===== config.mk =====
export PLATFORM = asap7
export DESIGN_NAME = xor_sequencer
export DESIGN_NICKNAME = d
export VERILOG_FILES = /design/src/rtl/xor_sequencer_pkg.sv /design/src/rtl/xor_sequencer_down_counter.sv /design/src/rtl/xor_sequencer.sv
export SDC_FILE = /design/constraint.sdc
export NUM_CORES = 1
export LEC_CHECK = 0
export BUFFER_PORTS_ARGS = -buffer_cell BUFx2_ASAP7_75t_R
export CORE_ASPECT_RATIO = 0.9
export CORE_UTILIZATION = 40
export CORNER = BC
export CTS_CLUSTER_SIZE = 30
export DETAILED_ROUTE_END_ITERATION = 16
export PLACE_DENSITY = 0.68
export SYNTH_ARGS = -nofsm -noshare
export SYNTH_HDL_FRONTEND = slang
export SYNTH_SLANG_ARGS = --single-unit

===== constraint.sdc =====
# times in ps, capacitances in fF
create_clock -name clk -period 251 [get_ports clk]
set_input_delay 50.2 -clock clk [delete_from_list [all_inputs] [get_ports clk]]
set_output_delay 50.2 -clock clk [all_outputs]
set_load 0.5 [all_outputs]

===== src/rtl/xor_sequencer_pkg.sv =====
// Shared encodings for the XOR endpoint-register sequencer: datapath
// instructions and sequencer FSM states.
package xor_sequencer_pkg;

    localparam int ISSUED_W = 16;

    typedef enum logic [1:0] {
        OP_HOLD  = 2'b00,
        OP_CLEAR = 2'b01,
        OP_SHIFT = 2'b10,
        OP_XOR   = 2'b11
    } op_e;

    typedef enum logic [1:0] {
        ST_IDLE  = 2'b00,
        ST_ISSUE = 2'b01,
        ST_DRAIN = 2'b10
    } state_e;

endpackage


===== src/rtl/xor_sequencer_down_counter.sv =====
// Loadable down-counter shared by the repeat and drain phases; zero marks
// the final cycle of the phase currently being timed.
module seq_down_counter #(
    parameter int W = 8
) (
    input  logic         clk,
    input  logic         reset,
    input  logic         load,
    input  logic [W-1:0] load_val,
    input  logic         dec,
    output logic         zero
);

    logic [W-1:0] cnt_q, cnt_d;

    always_comb begin
        cnt_d = cnt_q;
        if (load)
            cnt_d = load_val;
        else if (dec)
            cnt_d = cnt_q - W'(1);
    end

    always_ff @(posedge clk) begin
        if (reset)
            cnt_q <= '0;
        else
            cnt_q <= cnt_d;
    end

    assign zero = (cnt_q == '0);

endmodule


===== src/rtl/xor_sequencer.sv =====
// Command sequencer driving instruction/serial-in to the endpoint-register
// datapath: each command repeats its op for count+1 cycles, then drains.
module xor_sequencer
    import xor_sequencer_pkg::*;
#(
    parameter int CNT_W     = 8,
    parameter int DRAIN_CYC = 2
) (
    input  logic             clk,
    input  logic             reset,
    input  logic             cmd_valid,
    output logic             cmd_ready,
    input  logic [1:0]       cmd_op,
    input  logic [CNT_W-1:0] cmd_count,
    input  logic             cmd_zin,
    input  logic             abort,
    output logic [1:0]       inst,
    output logic             ztonxor,
    output logic             busy,
    output logic             done,
    output logic             aborted,
    output logic [15:0]      issued_cnt
);

    // Counter must hold both a full repeat count and the drain reload value.
    localparam int DRAIN_W  = (DRAIN_CYC > 1) ? $clog2(DRAIN_CYC) : 1;
    localparam int CW       = (CNT_W > DRAIN_W) ? CNT_W : DRAIN_W;
    localparam int DRAIN_LD = (DRAIN_CYC > 0) ? DRAIN_CYC - 1 : 0;

    state_e              state_q, state_d;
    op_e                 inst_q, inst_d;
    logic                ztonxor_q, ztonxor_d;
    logic                done_q, done_d;
    logic                aborted_q, aborted_d;
    logic [ISSUED_W-1:0] issued_q, issued_d;

    logic          cnt_load, cnt_dec, cnt_zero;
    logic [CW-1:0] cnt_load_val;
    logic          accept;

    seq_down_counter #(.W(CW)) u_cnt (
        .clk      (clk),
        .reset    (reset),
        .load     (cnt_load),
        .load_val (cnt_load_val),
        .dec      (cnt_dec),
        .zero     (cnt_zero)
    );

    assign cmd_ready = !reset && !abort &&
                       ((state_q == ST_IDLE) || (state_q == ST_ISSUE && cnt_zero));
    assign accept    = cmd_valid && cmd_ready;

    always_comb begin
        state_d      = state_q;
        inst_d       = OP_HOLD;
        ztonxor_d    = 1'b0;
        done_d       = 1'b0;
        aborted_d    = 1'b0;
        issued_d     = issued_q + ISSUED_W'(inst_q != OP_HOLD);
        cnt_load     = 1'b0;
        cnt_dec      = 1'b0;
        cnt_load_val = CW'(cmd_count);

        case (state_q)
            ST_IDLE: begin
                if (accept) begin
                    state_d   = ST_ISSUE;
                    inst_d    = op_e'(cmd_op);
                    ztonxor_d = cmd_zin;
                    cnt_load  = 1'b1;
                end
            end
            ST_ISSUE: begin
                if (abort) begin
                    state_d   = ST_IDLE;
                    aborted_d = 1'b1;
                end else if (!cnt_zero) begin
                    inst_d    = inst_q;
                    ztonxor_d = ztonxor_q;
                    cnt_dec   = 1'b1;
                end else if (accept) begin
                    // Back-to-back command: no bubble, no drain, no done.
                    inst_d    = op_e'(cmd_op);
                    ztonxor_d = cmd_zin;
                    cnt_load  = 1'b1;
                end else if (DRAIN_CYC == 0) begin
                    state_d = ST_IDLE;
                    done_d  = 1'b1;
                end else begin
                    state_d      = ST_DRAIN;
                    cnt_load     = 1'b1;
                    cnt_load_val = CW'(DRAIN_LD);
                end
            end
            ST_DRAIN: begin
                if (abort) begin
                    state_d   = ST_IDLE;
                    aborted_d = 1'b1;
                end else if (cnt_zero) begin
                    state_d = ST_IDLE;
                    done_d  = 1'b1;
                end else begin
                    cnt_dec = 1'b1;
                end
            end
            default: state_d = ST_IDLE;
        endcase
    end

    always_ff @(posedge clk) begin
        if (reset) begin
            state_q   <= ST_IDLE;
            inst_q    <= OP_HOLD;
            ztonxor_q <= 1'b0;
            done_q    <= 1'b0;
            aborted_q <= 1'b0;
            issued_q  <= '0;
        end else begin
            state_q   <= state_d;
            inst_q    <= inst_d;
            ztonxor_q <= ztonxor_d;
            done_q    <= done_d;
            aborted_q <= aborted_d;
            issued_q  <= issued_d;
        end
    end

    assign inst       = inst_q;
    assign ztonxor    = ztonxor_q;
    assign busy       = (state_q != ST_IDLE);
    assign done       = done_q;
    assign aborted    = aborted_q;
    assign issued_cnt = issued_q;

endmodule


=== After elaboration in Yosys (flattened, before gate mapping) ===
Cells that the tools add are included.

* Input port bits: 15
* Output and inout port bits: 23
* Register bits: 31

* Add/subtract/negate cells: 2
* Multiplexer cells: 29
* Bitwise operators: 2
* Equality and inequality tests: 6
* Reduce and logical (&&, ||, !) cells: 16

{| class="wikitable"
|+ Operators by type and width
! operator !! number
|-
| 8-bit 2-to-1 mux || 6
|-
| 2-bit 2-to-1 mux || 9
|-
| 16-bit by 1-bit adder with 16-bit output || 1
|-
| 1-bit 2-to-1 mux || 10
|-
| 3-bit inequality test, second input constant || 3
|-
| 8-bit logical NOT || 1
|-
| 8-bit by 1-bit subtractor with 8-bit output, second input constant || 1
|-
| 2-bit case mux with 3 select lines || 1
|-
| 2-bit nonzero test || 3
|-
| 2-bit OR reduction || 3
|-
| 1-bit logical AND || 4
|-
| 1-bit case mux with 2 select lines || 2
|-
| 2-bit case mux with 2 select lines || 1
|-
| 4-bit AND reduction || 1
|-
| 2-bit by 1-bit == test with 1-bit output, second input constant || 1
|-
| 2-bit == test, second input constant || 1
|-
| 1-bit logical NOT || 2
|-
| 2-bit logical NOT || 1
|-
| 2-bit inequality test, second input constant || 1
|-
| 1-bit NOT || 2
|-
| 1-bit logical OR || 1
|}

=== Longest topological paths before layout ===
Gate-level depths: netlist (run 1).

* Word-level depth: 10
* Mapped depth: 7
* Mapped depth without buffers: 5

=== Cells and area by module ===
A second synthesis (run 1) with hierarchy kept.

* Cell total of the unflattened synthesis: 202
* Area, all modules: 25.428 um2

{| class="wikitable"
|+ Modules (own cells, without submodules)
! module !! cells each !! instances !! area an instance (um2)
|-
| xor_sequencer || 145 || 1 || 17.642
|-
| seq_down_counter || 57 || 1 || 7.786
|}

=== Least setup slack after synthesis (run 1) ===
OpenSTA, ideal clock, no wires.

* Kind: input -> register
* Start point: input port reset
* End point: register u_cnt.cnt_q[1]
* Data required time: 235.7 ps
* Arrival: 179.3 ps
* Slack: 56.4 ps
* Stages on the path: 6
* Path buffers: 1
* Cells stage by stage: BUFx2 > NOR2x1 > AND3x1 > AND2x2 > AO22x1 > AND3x1

* Cells in the longest elaborated chain, start to end: 9

{| class="wikitable"
|+ Ends and longest elaborated chain
! item !! line !! source
|-
| from (decl) || xor_sequencer.sv:10 || <nowiki>input logic reset,</nowiki>
|-
| 1-bit logical NOT || xor_sequencer.sv:50 || <nowiki>assign cmd_ready = !reset && !abort &&</nowiki>
|-
| 1-bit logical AND (2 in a row) || xor_sequencer.sv:50 ||
|-
| 1-bit logical AND || xor_sequencer.sv:52 || <nowiki>assign accept = cmd_valid && cmd_ready;</nowiki>
|-
| 8-bit 2-to-1 mux || xor_sequencer.sv:82 || <nowiki>end else if (accept) begin</nowiki>
|-
| 8-bit 2-to-1 mux || xor_sequencer.sv:78 || <nowiki>end else if (!cnt_zero) begin</nowiki>
|-
| 8-bit 2-to-1 mux || xor_sequencer.sv:75 || <nowiki>if (abort) begin</nowiki>
|-
| 8-bit 2-to-1 mux || xor_sequencer.sv:65 || <nowiki>case (state_q)</nowiki>
|-
| 8-bit 2-to-1 mux || xor_sequencer_down_counter.sv:18 || <nowiki>if (load)</nowiki>
|-
| to (signal assigned) || xor_sequencer_down_counter.sv:28 || <nowiki>cnt_q <= cnt_d;</nowiki>
|-
| to (decl) || xor_sequencer_down_counter.sv:14 || <nowiki>logic [W-1:0] cnt_q, cnt_d;</nowiki>
|}

Parallel ways exist; a longest one is shown, timed or not.
A chain may end at the register's enable or synchronous reset.

=== Final worst setup path (run 1) ===
* Start point: register u_cnt.cnt_q[0]
* End point: output port cmd_ready

* Cells in the longest elaborated chain, start to end: 4

{| class="wikitable"
|+ Ends and longest elaborated chain
! item !! line !! source
|-
| 8-bit logical NOT || xor_sequencer_down_counter.sv:31 || <nowiki>assign zero = (cnt_q == '0);</nowiki>
|-
| 1-bit logical AND || xor_sequencer.sv:51 || <nowiki>((state_q == ST_IDLE) || (state_q == ST_ISSUE && cnt_zero));</nowiki>
|-
| 1-bit logical OR || xor_sequencer.sv:51 ||
|-
| 1-bit logical AND || xor_sequencer.sv:50 ||
|-
| to (decl) || xor_sequencer.sv:12 || <nowiki>output logic cmd_ready,</nowiki>
|}

Every way passes these cells.

==> impl_metrics.toml, run 1 <==
[floorplanning]
rows = 26
ioPinCount = 38
initial_utilization_pct = 41.9
floorplan.die_area_sq_um = 94.0
core_sq_um = 56.5
die_h_um = 9.30
die_w_um = 10.1

[timing]
rsz0062_at_grt = "no"
fmax_mhz = 4190
hold_violations = 0
setup_tns_ps = 0
fin_hold_ws_ps = 24.4
finalCritPeriodShare_pct = 95.1
relSlewSlack_pct = 78.3
worst_pin_slew_ps = 69.6
maxSlewViolCount = 0
finalSetupViolCount = 0
clock_skew_ps = 2.47
period_needed_ps = 239
layout_setup_ws_ps = 12.3

[drt]
vias = 1742
routedWlPerCell_um = 1.53
drtAntennaViolNets = 0
detail_route.first_pass.iterations = 2
drcViolationCount = 0
drtIter0Drc = 49
drt-vias-per-instance = 6.20
drt-total-wl_um = 431

[finish]
diodes = 0
layoutNonFillerInstCount = 281
final_common_cell = "BUFx2"
final_layout_size_suffix_gt1_share_pct = 36.7
final_util_pct = 50.0
syn2layout_area_growth_pct = 19.4
mostFrequentLayoutCells = "42 x BUFx2, 31 x INVx1, 31 x DFFHQNx1, 19 x AND3x1, 14 x AND2x2"
final_nets = 244
postLayoutCellArea_sq_um = 28.3

[cts]
clk_pin_slew_worst_paths_ps = 21
clockBufferDepth = 2
htreeDepth = 2
clock_sinks = 31
cts_buffers = 5
holdBufCountCts = 0
clock_latency_ps = 37
cts.repair.resized = 0
cts_tree = "done"
post-cts-setup-buffers = 0
root_buffer = "BUFx2"

[critical_path]
critPathLaunchType = "register"
end_kind = "primary output"
critical_path_peak_fanout = 7
cp.arrival_ps = 188
critPathRequiredTime_ps = 201
crit_type = "register to primary output"

[grt]
grt_busiest_layer = "M2"
gr-usage-m4_pct = 2.81
track_usage_pct = 5.87
grt_pass1_wl_um = 711
use_m2_pct = 13.2
grt-ovfl-total = 0
grt_max_degree = 13
grt_pass1_vias = 1620
use_m3_pct = 10.8

[synth]
syn-num-nets = 204
yosys_register_bits = 31
synth_area_sq_um = 23.7
avgSynthCellArea_sq_um = 0.125
synth_cells = 189
yosys.cell_types.count = 31
synth_seq_area_share_pct = 38.2
ys_warn_count = 1

[run]
drv_cap = 0

[min_path]
hold_path.class = "input port to register"

[power_and_ir_drop]
p_leak_nw = 18.2
power_uw = 373
vdd_ir_drop_max_v = 0.00310
power.density_nw_per_um2 = 13200

[placed_design]
post-place-ws_ps = 44.7
postPlaceCellArea_sq_um = 27.5
place_congestion = 0.541
io_buffers = 37
dp.cells = 274
dp_hpwl_um = 339

[status]
outcome = "completed"
## layout make-up
cell class	count	area [sq um]
Fill cell	310	28.2
Multi-Input combinational cell	120	12.7
Sequential cell	31	9.04
Timing Repair Buffer	40	2.96
Tap cell	52	1.52
Inverter	31	1.36
Clock buffer	7	0.714
## synth_stat cells (all sizes together)
cell,count,area [sq um]
NOR2,5,0.437
OAI21,4,0.467
AO32,5,0.583
NAND2,13,1.14
XNOR2,7,1.12
OR4,2,0.204
AND4,1,0.102
BUF,7,0.598
DFFHQN,31,9.04
AND2,15,1.37
AO22,1,0.131
OR2,7,0.671
OA211,2,0.233
AOI22,1,0.146
AND3,20,1.76
AO21,7,0.612
AO211,1,0.233
AND5,4,0.642
AOI211,3,0.525
OR3,13,1.15
INV,31,1.36
AOI21,6,0.700
XOR2,2,0.321
OR5,1,0.117
## worst max-delay path: stages, from the launching register on
cell and delay (ps):
DFFHQNx1 55, AND5x2 35, AO21x1 25, AND3x1 22
BUFx2 13
## power by group
group / internal [mW] / total, mW / switching [mW]
combinational: 0.0266 / 0.0514 / 0.0248
sequential: 0.190 / 0.195 / 0.00497
clock: 0.0632 / 0.127 / 0.0638
## layer usage
metal	wire length, um	vias to the layer above	share of wire, %
M7	0	-	0
M4	48	24	11
M5	14	0	3.2
M3	192	89	45
M6	0	0	0
M2	176	920	41
M1	-	709	-
## sequential cells by signal, summed over array words and instances, names as in the netlist
register and flops:
aborted 1, state_q 2, ztonxor 1, u_cnt.cnt_q 8
done 1, inst 2, issued_cnt 16
## logic make-up (layout without fill, tap and decap cells)
kind of cell | count (synthesis) | after routing | synth area share (%)
simple gates | 81 | 81 | 32.1
buf+inv | 38 | 78 | 8.26
flops | 31 | 31 | 38.2
compound gates | 30 | 30 | 15.3
xor+xnor | 9 | 9 | 6.10
## worst paths after layout
kind,cells past startpoint,from,to,slack (ps)
setup / recovery,4,u_cnt.cnt_q[0],cmd_ready,12
hold / removal,3,cmd_count[7],u_cnt.cnt_q[7],24
setup reg to reg,5,issued_cnt[2],issued_cnt[11],48
hold reg to reg,1,issued_cnt[11],issued_cnt[11],39
Note: power is estimated with default switching activity, not from simulation.
==> run 2, diff against run 1 <==
Settings changed: PLACE_DENSITY 0.68 to not set, PLACE_DENSITY_LB_ADDON set to 0.1.
==> run 2 against run 1 <==
Net effect: critical path depth unchanged; global-route usage down 0.062 points; register-to-register slack worse by 12 ps; sequential power barely moved; sequential share of layout area is 0.082 points lower; non-clock buffer count stayed put; die area unchanged; first-iteration DRC count is the same; setup slack lost 1.2 ps; clock skew rose by 1.6 ps; critical endpoint unchanged; largest power group unchanged.
==> impl_metrics.toml, run 2 (synthesis gave the netlist of run 1 again) <==
[status]
outcome = "completed"

[cts]
cts.repair.resized = 0
clock_latency_ps = 38
holdBufCountCts = 0
root_buffer = "BUFx2"
post-cts-setup-buffers = 0
clk_pin_slew_worst_paths_ps = 25
cts_tree = "done"
htreeDepth = 2
clock_sinks = 31
cts_buffers = 5
clockBufferDepth = 2

[grt]
use_m2_pct = 13.8
grt-ovfl-total = 0
grt_busiest_layer = "M2"
use_m3_pct = 10.1
grt_pass1_vias = 1608
grt_max_degree = 14
gr-usage-m4_pct = 2.59
grt_pass1_wl_um = 709
track_usage_pct = 5.81

[drt]
drcViolationCount = 0
drtAntennaViolNets = 0
dr_wl_m3_um = 190
vias = 1713
routedWlPerCell_um = 1.52
drt-total-wl_um = 428
drtIter0Drc = 49
m4_wirelength_um = 41
route.layer.m2.wl_um = 180
detail_route.first_pass.iterations = 3
drt-vias-per-instance = 6.07

[floorplanning]
ioPinCount = 38
core_sq_um = 56.5
rows = 26
floorplan.die_area_sq_um = 94.0
die_h_um = 9.30
die_w_um = 10.1
initial_utilization_pct = 41.9

[finish]
final_nets = 244
layoutNonFillerInstCount = 282
final_util_pct = 50.2
diodes = 0
nFillCells = 298
syn2layout_area_growth_pct = 19.7
final_layout_size_suffix_gt1_share_pct = 37.0
largest_reg_flops = 16
final_common_cell = "BUFx2"
mostFrequentLayoutCells = "42 x BUFx2, 31 x INVx1, 31 x DFFHQNx1, 19 x AND3x1, 14 x AND2x2"

[critical_path]
worst_path_max_delay_cell = "DFFHQNx1"
critPathRequiredTime_ps = 201
critical_path_peak_fanout = 7
end_kind = "primary output"
critPathLaunchType = "register"
cp_top_family = "simple AND/OR/NAND/NOR gates"
slowest_delay_ps = 53
path_cells = "AND5x2 -> AO21x1 -> AND3x1 -> BUFx2"
crit_buf_inv = 1
crit_type = "register to primary output"
cp.arrival_ps = 190

[timing]
maxSlewViolCount = 0
period_needed_ps = 240
finalCritPeriodShare_pct = 95.5
fmax_mhz = 4170
setup_tns_ps = 0
finalSetupViolCount = 0
relSlewSlack_pct = 72.3
rsz0062_at_grt = "no"
layout_setup_ws_ps = 11.2
worst_pin_slew_ps = 88.5
clock_skew_ps = 4.11
hold_violations = 0

[placed_design]
dp_hpwl_um = 336
post-place-ws_ps = 41.0
dp.cells = 274
place_congestion = 0.487
io_buffers = 37

[power_and_ir_drop]
vdd_ir_drop_max_v = 0.00313
p_leak_nw = 18.2
power.density_nw_per_um2 = 13300

[run]
drv_cap = 0

[min_path]
hold_path.class = "input port to register"
run 2: path summary, 6_finish.rpt:
| kind | from | end | slack (ps) | depth (start not counted) |
|---|---|---|---|---|
| max | u_cnt.cnt_q[1] | cmd_ready | 11 | 4 |
| min reg2reg | issued_cnt[11] | issued_cnt[11] | 40 | 1 |
| min | cmd_count[7] | u_cnt.cnt_q[7] | 24 | 3 |
| max reg2reg | u_cnt.cnt_q[1] | u_cnt.cnt_q[0] | 36 | 5 |
run 2: cell type report:
class | instances | area [sq um] | share of cell area, %
Multi-Input combinational cell | 120 | 12.7 | 44.7
Tap cell | 52 | 1.52 | 5.35
Clock buffer | 7 | 0.714 | 2.52
Clock inverter | 1 | 0.0729 | 0.257
Inverter | 31 | 1.36 | 4.79
Sequential cell | 31 | 9.04 | 31.9
Timing Repair Buffer | 40 | 2.96 | 10.4
run 2: report_power, final:
group          leakage (nW)  internal, mW  switching [mW]
clock                 0.582        0.0652          0.0666
sequential             5.10         0.190         0.00495
combinational          12.5        0.0266          0.0248
run 2: worst min-delay path, stage by stage:
cell,delay [ps]
BUFx2,11
AOI22x1,6
NOR2x1,6
run 2: per-stage QoR:
step | area, sq um | hold WS [ps] | power [mW]
6_report | 28.3 | 24.4 | 0.378
5_1_grt | 28.3 | 23.6 | 0.387
4_1_cts | 28.3 | 23.5 | 0.380
3_5_place_dp | 27.5 | 39.2 | 0.254
3_3_place_gp | 27.5 | 39.3 | 0.254
2_1_floorplan | 23.7 | 37.3 | 0.243
run 2: layer usage:
metal	up-vias	part of all wire, %
M1	710	-
M2	885	42
M3	94	44
M4	24	9.6
M5	0	4.0
M6	0	0
M7	-	0
==> run 3, diff against run 2 <==
Clock period 251 ps to 260 ps, I/O delays scaled along.
==> run 3 against run 2 <==
Net effect: wire length rose by 2.8%; critical path type unchanged; sequential cell count unchanged; cell count unchanged; first-iteration DRC count decreased by 31%; via count did not move; global-route usage grew 0.070 points; combinational power shrank 3%; utilization did not move; critical endpoint unchanged; largest cell class unchanged; count of clock-buffer cells in the layout stayed put; clock skew down 1.2 ps.
==> impl_metrics.toml, run 3 (synthesis gave the netlist of run 1 again) <==
[status]
outcome = "completed"

[placed_design]
dp_hpwl_um = 336
post-place-ws_ps = 45.4
place_congestion = 0.511
io_buffers = 37

[cts]
holdBufCountCts = 0
cts_buffers = 5
clockBufferDepth = 2
post-cts-setup-buffers = 0
clock_latency_ps = 37
cts_tree = "done"
clk_pin_slew_worst_paths_ps = 23
htreeDepth = 2
clock_sinks = 31
cts.repair.resized = 0
root_buffer = "BUFx2"

[drt]
dr_wl_m3_um = 197
drtAntennaViolNets = 0
drtIter0Drc = 34
drt-vias-per-instance = 6.07
route.layer.m2.wl_um = 168
drt-total-wl_um = 440
routedWlPerCell_um = 1.56
m4_wirelength_um = 53
detail_route.first_pass.iterations = 3
vias = 1713
drcViolationCount = 0

[power_and_ir_drop]
power.density_nw_per_um2 = 12900
p_leak_nw = 18.2
vdd_ir_drop_max_v = 0.00225

[timing]
finalCritPeriodShare_pct = 92.7
finalSetupViolCount = 0
maxSlewViolCount = 0
rsz0062_at_grt = "no"
clock_skew_ps = 2.92
layout_setup_ws_ps = 18.9
period_needed_ps = 241
hold_violations = 0
fmax_mhz = 4150
worst_pin_slew_ps = 102
relSlewSlack_pct = 68.3
setup_tns_ps = 0

[floorplanning]
ioPinCount = 38
die_w_um = 10.1
initial_utilization_pct = 41.9
rows = 26
floorplan.die_area_sq_um = 94.0
die_h_um = 9.30
core_sq_um = 56.5

[finish]
diodes = 0
final_layout_size_suffix_gt1_share_pct = 37.0
final_common_cell = "BUFx2"
nFillCells = 319
mostFrequentLayoutCells = "42 x BUFx2, 31 x INVx1, 31 x DFFHQNx1, 19 x AND3x1, 14 x AND2x2"
largest_reg_flops = 16
syn2layout_area_growth_pct = 19.7
final_nets = 244

[critical_path]
critPathLaunchType = "register"
critical_path_peak_fanout = 7
end_kind = "primary output"
cp.arrival_ps = 189
crit_type = "register to primary output"
critPathRequiredTime_ps = 208
rr_worst_depth = 5

[grt]
track_usage_pct = 5.88
grt-ovfl-total = 0
grt_pass1_wl_um = 709
grt_max_degree = 20
grt_pass1_vias = 1651

[min_path]
holdPathStages = 3
hold_path.class = "input port to register"

[run]
drv_cap = 0
==> run 3: layout make-up <==
cell class | instances | area [sq um] | share of cell area (%)
multi-input combinational | 120 | 12.7 | 44.7
clock inverter | 1 | 0.0729 | 0.257
sequential | 31 | 9.04 | 31.9
tap | 52 | 1.52 | 5.35
timing repair buffer | 40 | 2.96 | 10.4
inverter | 31 | 1.36 | 4.79
clock buffer | 7 | 0.714 | 2.52
==> run 3: metrics by stage <==
step	power [mW]	utilization [%]	hold WS, ps	std cells	area [sq um]
global placement	0.245	48.8	39.1	274	27.5
finish	0.367	50.2	25.5	282	28.3
CTS	0.369	50.2	24.9	282	28.3
floorplan	0.234	-	37.3	189	23.7
detailed placement	0.245	48.8	39.0	274	27.5
global route	0.377	50.2	23.9	282	28.3
==> run 3: power by group <==
group,total [mW],switching [mW],internal (mW)
sequential,0.188,0.00480,0.183
combinational,0.0498,0.0241,0.0257
clock,0.129,0.0659,0.0630
==> run 3: worst max-delay path, cell delays in order (launching register included) <==
cell and delay (ps):
DFFHQNx1 56, AND5x2 35, AO21x1 26, AND3x1 21, BUFx2 13
==> run 3: worst paths after layout <==
kind / end / slack [ps] / startpoint
min reg2reg: issued_cnt[11] / 39 / issued_cnt[11]
max: cmd_ready / 19 / u_cnt.cnt_q[0]
min: u_cnt.cnt_q[7] / 25 / cmd_count[7]
max reg2reg: u_cnt.cnt_q[3] / 46 / u_cnt.cnt_q[0]
==> run 3: per-layer routing <==
layer,GRT usage (%),share of wire (%),vias up
M5,2.47,4.5,0
M6,0,0,0
M4,2.99,12,23
M7,0,0,-
M3,10.8,45,95
M2,12.6,38,885
M1,-,-,710
